[src/rtl/hazard_scheduler.sv]
// Hazard controller for the five-stage MIPS pipeline: forwarding selects,
// load-use/branch/MDU stalls and the multi-cycle multiply/divide scheduler.
module hazard_scheduler #(
    parameter int unsigned MUL_CYCLES = 4,
    parameter int unsigned DIV_CYCLES = 32
) (
    input  logic       clk,
    input  logic       rst,
    input  logic [4:0] rs_d,
    input  logic [4:0] rt_d,
    input  logic       branch_d,
    input  logic       mdu_op_d,
    input  logic       mfhilo_d,
    input  logic [4:0] rs_e,
    input  logic [4:0] rt_e,
    input  logic [4:0] wreg_e,
    input  logic [4:0] wreg_m,
    input  logic [4:0] wreg_w,
    input  logic       regwrite_e,
    input  logic       regwrite_m,
    input  logic       regwrite_w,
    input  logic       memtoreg_e,
    input  logic       memtoreg_m,
    input  logic       mdu_start_e,
    input  logic       mdu_div_e,
    output logic       stall_f,
    output logic       stall_d,
    output logic       flush_e,
    output logic [1:0] fwd_a_e,
    output logic [1:0] fwd_b_e,
    output logic       fwd_a_d,
    output logic       fwd_b_d,
    output logic       mdu_busy,
    output logic       mdu_done
);

    localparam int unsigned RegW = 5;
    localparam int unsigned CntW = 6;
    localparam logic [CntW-1:0] MulLoad = CntW'(MUL_CYCLES - 1);
    localparam logic [CntW-1:0] DivLoad = CntW'(DIV_CYCLES - 1);

    typedef enum logic [1:0] {
        IDLE = 2'd0,
        BUSY = 2'd1,
        DONE = 2'd2
    } state_e;

    state_e            state_q, state_d;
    logic [CntW-1:0]   cnt_q, cnt_d;
    logic              busy_q, done_q;

    // A stage supplies source s when it writes a nonzero register equal to s.
    function automatic logic stage_match(input logic rw, input logic [RegW-1:0] wr,
                                         input logic [RegW-1:0] s);
        return rw && (wr != '0) && (wr == s);
    endfunction

    // Forwarding selects and combined stall; all held low during reset.
    always_comb begin
        logic lwstall, brstall, mdustall, stall;
        fwd_a_e  = 2'b00;
        fwd_b_e  = 2'b00;
        fwd_a_d  = 1'b0;
        fwd_b_d  = 1'b0;
        stall_f  = 1'b0;
        stall_d  = 1'b0;
        flush_e  = 1'b0;
        lwstall  = memtoreg_e && (stage_match(regwrite_e, wreg_e, rs_d) ||
                                  stage_match(regwrite_e, wreg_e, rt_d));
        brstall  = branch_d && (stage_match(regwrite_e, wreg_e, rs_d) ||
                                stage_match(regwrite_e, wreg_e, rt_d) ||
                                (memtoreg_m && (stage_match(regwrite_m, wreg_m, rs_d) ||
                                                stage_match(regwrite_m, wreg_m, rt_d))));
        mdustall = (mdu_op_d || mfhilo_d) && (busy_q || mdu_start_e);
        stall    = lwstall || brstall || mdustall;
        if (!rst) begin
            if (stage_match(regwrite_m, wreg_m, rs_e))      fwd_a_e = 2'b10;
            else if (stage_match(regwrite_w, wreg_w, rs_e)) fwd_a_e = 2'b01;
            if (stage_match(regwrite_m, wreg_m, rt_e))      fwd_b_e = 2'b10;
            else if (stage_match(regwrite_w, wreg_w, rt_e)) fwd_b_e = 2'b01;
            fwd_a_d = stage_match(regwrite_m, wreg_m, rs_d);
            fwd_b_d = stage_match(regwrite_m, wreg_m, rt_d);
            stall_f = stall;
            stall_d = stall;
            flush_e = stall;
        end
    end

    // MDU scheduler next-state; start during BUSY is architecturally impossible.
    always_comb begin
        state_d = state_q;
        cnt_d   = cnt_q;
        unique case (state_q)
            IDLE: begin
                if (mdu_start_e) begin
                    state_d = BUSY;
                    cnt_d   = mdu_div_e ? DivLoad : MulLoad;
                end
            end
            BUSY: begin
                if (cnt_q == '0) state_d = DONE;
                else             cnt_d   = cnt_q - CntW'(1);
            end
            DONE: begin
                if (mdu_start_e) begin
                    state_d = BUSY;
                    cnt_d   = mdu_div_e ? DivLoad : MulLoad;
                end else begin
                    state_d = IDLE;
                end
            end
            default: state_d = IDLE;
        endcase
    end

    always_ff @(posedge clk or posedge rst) begin
        if (rst) begin
            state_q <= IDLE;
            cnt_q   <= '0;
            busy_q  <= 1'b0;
            done_q  <= 1'b0;
        end else begin
            state_q <= state_d;
            cnt_q   <= cnt_d;
            busy_q  <= (state_d == BUSY);
            done_q  <= (state_d == DONE);
        end
    end

    assign mdu_busy = busy_q;
    assign mdu_done = done_q;

endmodule

[config.mk]
export PLATFORM = ihp-sg13g2
export DESIGN_NAME = hazard_scheduler
export DESIGN_NICKNAME = d
export VERILOG_FILES = /design/src/rtl/hazard_scheduler.sv
export SDC_FILE = /design/constraint.sdc
export NUM_CORES = 1
export LEC_CHECK = 0
export BUFFER_PORTS_ARGS = -buffer_cell sg13g2_buf_2
export CORE_AREA = 18 18 81 84
export DETAILED_ROUTE_END_ITERATION = 10
export DIE_AREA = 0 0 99 102
export GPL_TIMING_DRIVEN = 0
export PLACE_DENSITY_LB_ADDON = 0.12
export REMOVE_ABC_BUFFERS = 1
export SYNTH_ARGS = -nofsm -noshare
export SYNTH_HDL_FRONTEND = slang
export SYNTH_SLANG_ARGS = --single-unit
[constraint.sdc]
create_clock -name clk -period 1.8 [get_ports clk]
set_input_delay 0.36 -clock clk [delete_from_list [all_inputs] [get_ports clk]]
set_output_delay 0.36 -clock clk [all_outputs]
set_load 0.02 [all_outputs]
==> impl_metrics.toml, run 1 <==
[critical_path]
path_max_fanout = 8
cp.arrival_ns = 1.28
crit_path_start_kind = "input port"
end_kind = "output pin"
required_ns = 1.44
critical_path_class = "in2out"

[cts]
cts-root-buf = "buf_2"
cts_resized = 0
cts_tree = "built"
holdBufCountCts = 0
htreeDepth = 1
clk_latency_ns = 0.15
cts_setup_buffers = 0
clkTransAtPathRegs_ns = 0.05
cts.path.max_buffers = 2
cts_buffers = 3
cts.sink_count = 8

[global_routing]
grt_pass1_vias = 1068
antenna_found_initial = 0
grt_max_degree = 9
grt_first_pass_wirelength_mm = 7.03
grtUsageTotal = 0.0639
overflow = 0

[timing]
fin_crit_sh = 0.910
tns_ns = 0
fin_worst_skew_ns = 0.000803
worst_pin_slew_ns = 0.175
period_minus_slack_ns = 1.64
drv_fanout = 0
slew_viol_final = 0
max-slew-margin-rel = 0.930
rsz0062_at_grt = "no"
setup_viol = 0
hold_viol = 0
fmax_ghz = 0.610

[pwr]
power_density_nw_per_um2 = 340
p_leak_nw = 125
ir_drop_v = 0.00193

[min_path]
hold_class = "reg2reg"

[floorplanning]
row_count = 17
fp.dieH_um = 102
dieArea_um2 = 10100
start_util = 0.417
die_w_um = 99
io_pins = 58
tap_cells = 0
core_region_area_um2 = 4010

[place]
dp_hpwl_mm = 3.97
place.gp.congestion = 0.561
numPortBuffers = 57
dpl_cell_area_um2 = 2190

[logic_synthesis]
yosys_warnings = 1
syn_area_um2 = 1670
synthFlopType = "dfrbpq_1"
yosysSeqAreaShare = 0.234
synth_cells = 121
synth_seq_cells = 8
syn_avg_cell_area_um2 = 13.8
yosysUniqueCellTypes = 28

[layout]
areaGrowthSynthToFinish_pct = 32.6
diodes = 0
fin_nets = 230
drive_above_1_share = 0.365
fillers = 226
stdcell_area_um2 = 2220

[routing]
dr_total_vias = 1002
drc_errors = 0
drt-initial-drc-count = 51
vias_per_cell = 5.54
drtPass1Iterations = 4
routed_wl_mm = 4.53
ant_nets = 0
wire_per_inst_um = 25.0

[job]
cap_violations = 0

[status]
status = "completed"
[per-layer routing]
layer / routed length, um / up-vias / GRT usage
Metal1: - / 542 / -
Metal2: 2380 / 444 / 0.153
Metal3: 2050 / 14 / 0.106
Metal4: 61 / 2 / 0.00188
Metal5: 34 / - / 0
[through the flow]
stage          total power [mW]  setup WS (ns)  hold slack (ns)  utilization  cells
3_3_place_gp              0.666         0.0536            0.262        0.543    176
6_report                  0.754          0.161            0.284        0.553    181
3_5_place_dp              0.680         0.0418            0.273        0.546    178
2_1_floorplan             0.565          0.269            0.252            -    119
4_1_cts                   0.755         0.0373            0.281        0.553    181
5_1_grt                   0.799         0.0416            0.303        0.553    181
[path summary, 6_finish.rpt]
check / start / end / slack [ns] / cells past startpoint
max: rst / fwd_a_e[0] / 0.16 / 7
min: cnt_q[5] / state_q[1] / 0.28 / 1
max reg2reg: state_q[0] / cnt_q[3] / 0.81 / 4
min reg2reg: cnt_q[5] / state_q[1] / 0.28 / 1
max in group asynchronous: rst / cnt_q[5] / 1.17 / 3
min in group asynchronous: rst / state_q[0] / 0.60 / 3
[worst max-delay path, stage by stage]
cell	delay [ns]
buf_2	0.08
inv_1	0.04
buf_2	0.15
nand3_1	0.13
or4_1	0.24
nor4_1	0.13
buf_2	0.14
[synthesized netlist by cell type, drive strengths merged (2+ instances only)]
cell type  instances  area share
nand4              4       0.026
xor2              26        0.23
or2                2       0.011
buf                2      0.0087
nand3              8       0.043
a21oi              3       0.020
dfrbpq             8        0.23
nand2              4       0.017
nor4               5       0.039
xnor2             14        0.12
and2               4       0.022
nor3               8       0.043
nand2b             2       0.011
or4                4       0.036
inv                6       0.021
nor2b              3       0.018
nor2               9       0.039
o21ai              4       0.022
[power breakdown]
group / total (mW) / internal [mW] / switching (mW)
clock network: 0.0721 / 0.0330 / 0.0390
logic: 0.300 / 0.152 / 0.148
registers: 0.382 / 0.336 / 0.0459
total: 0.754 / 0.521 / 0.233
[cell usage in the layout, fill, tap and decap left out, drive strengths merged]
master,netlist,layout
nor4,5,5
nand2b,2,2
o21ai,4,4
nand3b,1,1
nor2b,3,3
and3,1,1
nand2,4,4
mux2,1,1
nor3,8,8
xor2,26,26
or4,4,4
nor2,9,9
or2,2,2
dfrbpq,8,8
buf,2,62
xnor2,14,14
nand3,8,8
a221oi,1,1
and2,4,4
a21oi,3,3
nand4,4,4
or3,1,1
inv,6,6
[state kept, by name (all words and copies together), names as in the netlist]
register,cells
cnt_q,6
state_q,2
[kinds of logic after synthesis]
| group | count (synthesis) | share of synthesized area |
|---|---|---|
| multiplexers | 1 | 0.0108 |
| AND/OR/NAND/NOR | 56 | 0.329 |
| flip-flops | 8 | 0.234 |
| buffers and inverters | 8 | 0.0293 |
| AO/OA/AOI/OAI | 8 | 0.0499 |
| XOR/XNOR | 40 | 0.347 |
[layout make-up]
| class | instances | area [um2] | share of cell area |
|---|---|---|---|
| multi-input combinational | 105 | 1230 | 0.555 |
| timing repair buffer | 59 | 533 | 0.240 |
| sequential | 8 | 392 | 0.177 |
| inverter | 6 | 34.5 | 0.0155 |
| clock buffer | 3 | 27.2 | 0.0123 |
(Power assumes the default switching activity.)
==> run 2: changes to the inputs <==
--- a/config.mk
+++ b/config.mk
@@ -5,6 +5,7 @@
 export SDC_FILE = /design/constraint.sdc
 export NUM_CORES = 1
 export LEC_CHECK = 0
+export ABC_AREA = 1
 export BUFFER_PORTS_ARGS = -buffer_cell sg13g2_buf_2
 export CORE_AREA = 18 18 81 84
 export DETAILED_ROUTE_END_ITERATION = 10
==> run 2 against run 1 <==
Non-clock buffer count down 1. Critical path type unchanged. Clock power fell by 5.8%. Worst setup slack worse by 0.021 ns. Sequential share of layout area is 0.67 points lower. Largest cell class unchanged. Sequential cell count unchanged. Global-route usage up 0.083 points. Maximum frequency is 1.3% lower. Combinational power fell by 56%. Via count rose by 5.9%. Synthesized cell count is 18% higher. Power shrank 42%.
==> impl_metrics.toml, run 2 <==
[job]
cap_violations = 0

[logic_synthesis]
synth_area_leader_cell = "dfrbpq_1"
yosys_warnings = 1
yosysSeqAreaShare = 0.222
synth_area_leaders = "dfrbpq_1 22%, xnor2_1 20%, xor2_1 12%"
synth_cells = 143
syn_area_um2 = 1770
synth_top_area_frac = 0.222
yosysUniqueCellTypes = 24
syn_avg_cell_area_um2 = 12.3
ys_top_cells_by_count = "24 x xnor2_1, 16 x nor2_1, 15 x xor2_1"
synth_most_common_cell = "xnor2_1"
synth_seq_cells = 8
synthFlopType = "dfrbpq_1"

[cts]
cts_tree = "built"
clk_latency_ns = 0.15
cts-root-buf = "buf_2"
htreeDepth = 1
cts_buffers = 3
clkTransAtPathRegs_ns = 0.05
cts.path.max_buffers = 2
cts.sink_count = 8

[timing]
fin_worst_skew_ns = 0.00514
period_minus_slack_ns = 1.66
fin_crit_sh = 0.922
hold_viol = 0
setup_viol = 0
drv_fanout = 0
slew_viol_final = 0
rsz0062_at_grt = "no"
tns_ns = 0
max-slew-margin-rel = 0.869
fmax_ghz = 0.602
worst_pin_slew_ns = 0.329
hold_ws_ns = 0.283

[floorplanning]
core_region_area_um2 = 4010
dieArea_um2 = 10100
row_count = 17
start_util = 0.440
fp.dieH_um = 102
io_pins = 58
die_w_um = 99
tap_cells = 0

[global_routing]
overflow = 0
grt_max_degree = 9
grtUsageTotal = 0.0648
grt_first_pass_wirelength_mm = 7.28
grt_pass1_vias = 1144
antenna_found_initial = 0

[critical_path]
reg2reg_slack_ns = 0.71
crit_path_start_kind = "input port"
path_cells = "buf_2, xnor2_1, nand2_1, nor2b_1, nand3_1, nand2_1, nand2_1, nand2_1, nand2_1, a21oi_1, buf_2"
worstSetupStartpoint = "wreg_m[2]"
end_kind = "output pin"
cp.depth = 11
cp.arrival_ns = 1.30
reg2regPathDepth = 6
critical_path_class = "in2out"
cpLargestDelayFamily = "simple AND/OR/NAND/NOR gates"
path_buf_inv = 2
crit_end = "flush_e"
path_max_fanout = 5
timing.rr.end = "cnt_q[0]"
timing.rr.start = "cnt_q[0]"
cpPeakStageDelay_ns = 0.14
crit_top_cell = "nand2_1"
required_ns = 1.44
cp_slowest_cell = "buf_2"

[layout]
final_cell_mix = "60 x buf_2, 24 x xnor2_1, 16 x nor2_1"
largest_reg_flops = 6
final_util = 0.575
drive_above_1_share = 0.332
stdcell_area_um2 = 2310
reg_top3 = "cnt_q x6, state_q x2"
regMostFlops = "cnt_q"
diodes = 0
fillers = 245
fin_nets = 251
areaGrowthSynthToFinish_pct = 30.6
mostFrequentLayoutCell = "buf_2"

[routing]
drtPass1Iterations = 4
vias_per_cell = 5.25
dr_total_vias = 1061
drc_errors = 0
ant_nets = 0
drt-initial-drc-count = 36
routed_wl_mm = 4.52
wire_per_inst_um = 22.4

[min_path]
holdCritStartpoint = "cnt_q[5]"
hold_class = "reg2reg"

[place]
dpl_cell_area_um2 = 2280
numPortBuffers = 57
dp_hpwl_mm = 4.02
place.gp.congestion = 0.576

[pwr]
power_density_nw_per_um2 = 188
total_power_mw = 0.433
p_leak_nw = 117
ir_drop_v = 0.00143

[status]
status = "completed"
[run 2: changes by cell type after synthesis, moves of 6 or more]
cell     delta
inv_1       +6
xor2_1     -11
nor2b_1     +7
nand2_1     +9
xnor2_1    +10
nor2_1      +7
nor3_1      -7
[run 2: cell families after synthesis]
| logic type | Yosys count | share of synthesized area |
|---|---|---|
| and+or+nand+nor | 63 | 0.312 |
| xor gates and xnor gates | 39 | 0.321 |
| AOI/OAI and AO/OA | 17 | 0.0884 |
| buffers and inverters | 16 | 0.0565 |
| DFF | 8 | 0.222 |
[run 2: power by group]
part,internal [mW],switching (mW)
Combinational,0.0703,0.0615
Clock,0.0329,0.0349
Sequential,0.234,0
[run 2: cell type report]
cell class / instances / area [um2] / area share
Clock buffer: 3 / 27.2 / 0.0118
Inverter: 14 / 85.3 / 0.0370
Multi-Input combinational cell: 119 / 1280 / 0.554
Sequential cell: 8 / 392 / 0.170
Timing Repair Buffer: 58 / 524 / 0.227
[run 2: tightest hold or removal path, cell delays in order (launching register included)]
cell,delay (ns)
dfrbpq_1,0.17
inv_1,0.04
a21oi_1,0.04
[run 2: layer usage]
metal,GRT usage,wire (um)
Metal3,0.103,2060
Metal5,0,0
Metal2,0.162,2390
Metal4,0,66
[run 2: through the flow]
stage | setup slack, ns | std cells
2_1_floorplan | 0.212 | 141
3_3_place_gp | 0.128 | 198
3_5_place_dp | 0.0748 | 199
4_1_cts | 0.0720 | 202
5_1_grt | 0.0511 | 202
6_report | 0.140 | 202
[run 2: worst min-delay path by stage]
stage / slack, ns / to / cells past startpoint
finish: 0.28 / cnt_q[5] / 2
global route: 0.31 / cnt_q[5] / 2
CTS: 0.29 / cnt_q[5] / 2
detailed placement: 0.27 / cnt_q[5] / 2
global placement: 0.27 / cnt_q[5] / 2
floorplan: 0.25 / cnt_q[5] / 2
[run 2: repair_timing]
action                     4_1_cts  5_1_grt
setup buffers                    0        0
setup endpoints to repair        0        3
gates resized for setup          0        1
hold buffers                     0        0
==> run 3: changes to the inputs <==
--- a/config.mk
+++ b/config.mk
@@ -11,6 +11,7 @@
 export DETAILED_ROUTE_END_ITERATION = 10
 export DIE_AREA = 0 0 99 102
 export GPL_TIMING_DRIVEN = 0
+export HOLD_SLACK_MARGIN = 0.12
 export PLACE_DENSITY_LB_ADDON = 0.12
 export REMOVE_ABC_BUFFERS = 1
 export SYNTH_ARGS = -nofsm -noshare
==> constraint.sdc (replaced) <==
create_clock -name clk -period 1.8 [get_ports clk]
set_input_delay 0.36 -clock clk [delete_from_list [all_inputs] [get_ports clk]]
set_output_delay 0.36 -clock clk [all_outputs]
set_load 0.1 [all_outputs]
==> run 3 against run 2 <==
Die area unchanged. Worst setup slack worse by 0.051 ns. Worst hold slack about the same. Routed wire length increased by 0.27%. Sequential power is essentially flat. Critical path depth unchanged. Maximum frequency down 3.0%. Sequential share of layout area decreased by 0.37 points. Utilization up 1.3 points. Clock-buffer cell count unchanged.
==> impl_metrics.toml, run 3 (synthesis results as in run 2) <==
[pwr]
total_power_mw = 0.458
power_density_nw_per_um2 = 194
ir_drop_v = 0.00145
p_leak_nw = 116

[floorplanning]
io_pins = 58
row_count = 17
die_w_um = 99
core_region_area_um2 = 4010
fp.dieH_um = 102
dieArea_um2 = 10100
start_util = 0.440
tap_cells = 0

[layout]
regMostFlops = "cnt_q"
diodes = 0
final_cell_mix = "58 x buf_2, 24 x xnor2_1, 16 x nor2_1"
fin_nets = 251
drive_above_1_share = 0.342
stdcell_count = 202
mostFrequentLayoutCell = "buf_2"
reg_top3 = "cnt_q x6, state_q x2"
largest_reg_flops = 6
areaGrowthSynthToFinish_pct = 33.5

[critical_path]
required_ns = 1.44
crit_path_start_kind = "input port"
end_kind = "output pin"
path_max_fanout = 5
cp.arrival_ns = 1.35
critical_path_class = "in2out"

[routing]
drt-initial-drc-count = 36
vias_per_cell = 5.27
ant_nets = 0
dr_total_vias = 1065
routed_wl_mm = 4.53
drc_errors = 0
drtPass1Iterations = 4
wire_per_inst_um = 22.4

[timing]
max-slew-margin-rel = 0.866
slew_viol_final = 0
hold_viol = 0
fin_crit_sh = 0.950
worst_pin_slew_ns = 0.336
fin_worst_skew_ns = 0.00528
fmax_ghz = 0.585
period_minus_slack_ns = 1.71
drv_fanout = 0
setup_viol = 0
rsz0062_at_grt = "no"

[global_routing]
grt_first_pass_wirelength_mm = 7.31
grt_pass1_vias = 1148
grtUsageTotal = 0.0651
antenna_found_initial = 0
overflow = 0
grt_max_degree = 9

[cts]
cts.path.max_buffers = 2
htreeDepth = 1
clkTransAtPathRegs_ns = 0.05
holdBufCountCts = 0
clk_latency_ns = 0.15
cts-root-buf = "buf_2"
cts_buffers = 3
cts.sink_count = 8
cts_tree = "built"

[place]
numPortBuffers = 57
dp_hpwl_mm = 4.02
post-place-cells = 199
place.gp.congestion = 0.576

[status]
status = "completed"

[job]
cap_violations = 0

[min_path]
hold_class = "reg2reg"
[run 3: cell count changes in the layout (fill, tap and decap cells not counted)]
cell,previous run,this run
buf_8,0,3
buf_2,60,58
a21oi_1,7,6
a21oi_2,0,1
buf_1,1,0
[run 3: final cells by class]
| class | count | area, um2 |
|---|---|---|
| Multi-Input combinational cell | 119 | 1280 |
| Clock buffer | 3 | 27.2 |
| Sequential cell | 8 | 392 |
| Timing Repair Buffer | 58 | 570 |
| Fill cell | 240 | 1650 |
| Inverter | 14 | 85.3 |
[run 3: critical path, cell delays in order]
cell and delay, ns:
buf_2 0.10, xnor2_1 0.11, nand2_1 0.07, nor2b_1 0.09, nand3_1 0.12, nand2_1 0.07
nand2_1 0.05, nand2_1 0.04, nand2_1 0.06, a21oi_2 0.14, buf_8 0.15
[run 3: worst paths after layout]
| path | from | to | slack [ns] | depth (start not counted) |
|---|---|---|---|---|
| max reg2reg | cnt_q[0] | cnt_q[0] | 0.71 | 6 |
| max | wreg_m[2] | stall_d | 0.09 | 11 |
| min reg2reg | cnt_q[5] | cnt_q[5] | 0.28 | 2 |
| min in group asynchronous | rst | state_q[0] | 0.50 | 2 |
| max in group asynchronous | rst | cnt_q[4] | 1.10 | 3 |
| min | cnt_q[5] | cnt_q[5] | 0.28 | 2 |
[run 3: per-layer routing]
layer | global-route usage | vias to the layer above | part of all wire | routed length [um]
Metal1 | - | 584 | - | -
Metal2 | 0.163 | 469 | 0.53 | 2410
Metal3 | 0.103 | 12 | 0.45 | 2060
Metal4 | 0 | 0 | 0.013 | 60
Metal5 | 0 | - | 0 | 0
[run 3: timing repair]
item                                    4_1_cts  5_1_grt
gates resized for setup                       7        2
endpoints found under the setup margin        3        6
setup buffers                                 0        0
[run 3: through the flow]
| stage | utilization | hold WS, ns | area [um2] | setup slack [ns] | TNS (ns) |
|---|---|---|---|---|---|
| after floorplan | - | 0.249 | 1750 | -1.17 | -3.51 |
| after global placement | 0.566 | 0.266 | 2270 | 0.0118 | 0 |
| after detailed placement | 0.567 | 0.272 | 2280 | -0.0419 | -0.121 |
| after CTS | 0.586 | 0.285 | 2350 | 0.0185 | 0 |
| after global routing | 0.588 | 0.306 | 2360 | 0.00444 | 0 |
| final | 0.588 | 0.283 | 2360 | 0.0892 | 0 |
[run 3: power breakdown]
group,switching (mW),internal [mW]
registers,0,0.234
logic,0.0791,0.0768
clock network,0.0356,0.0329
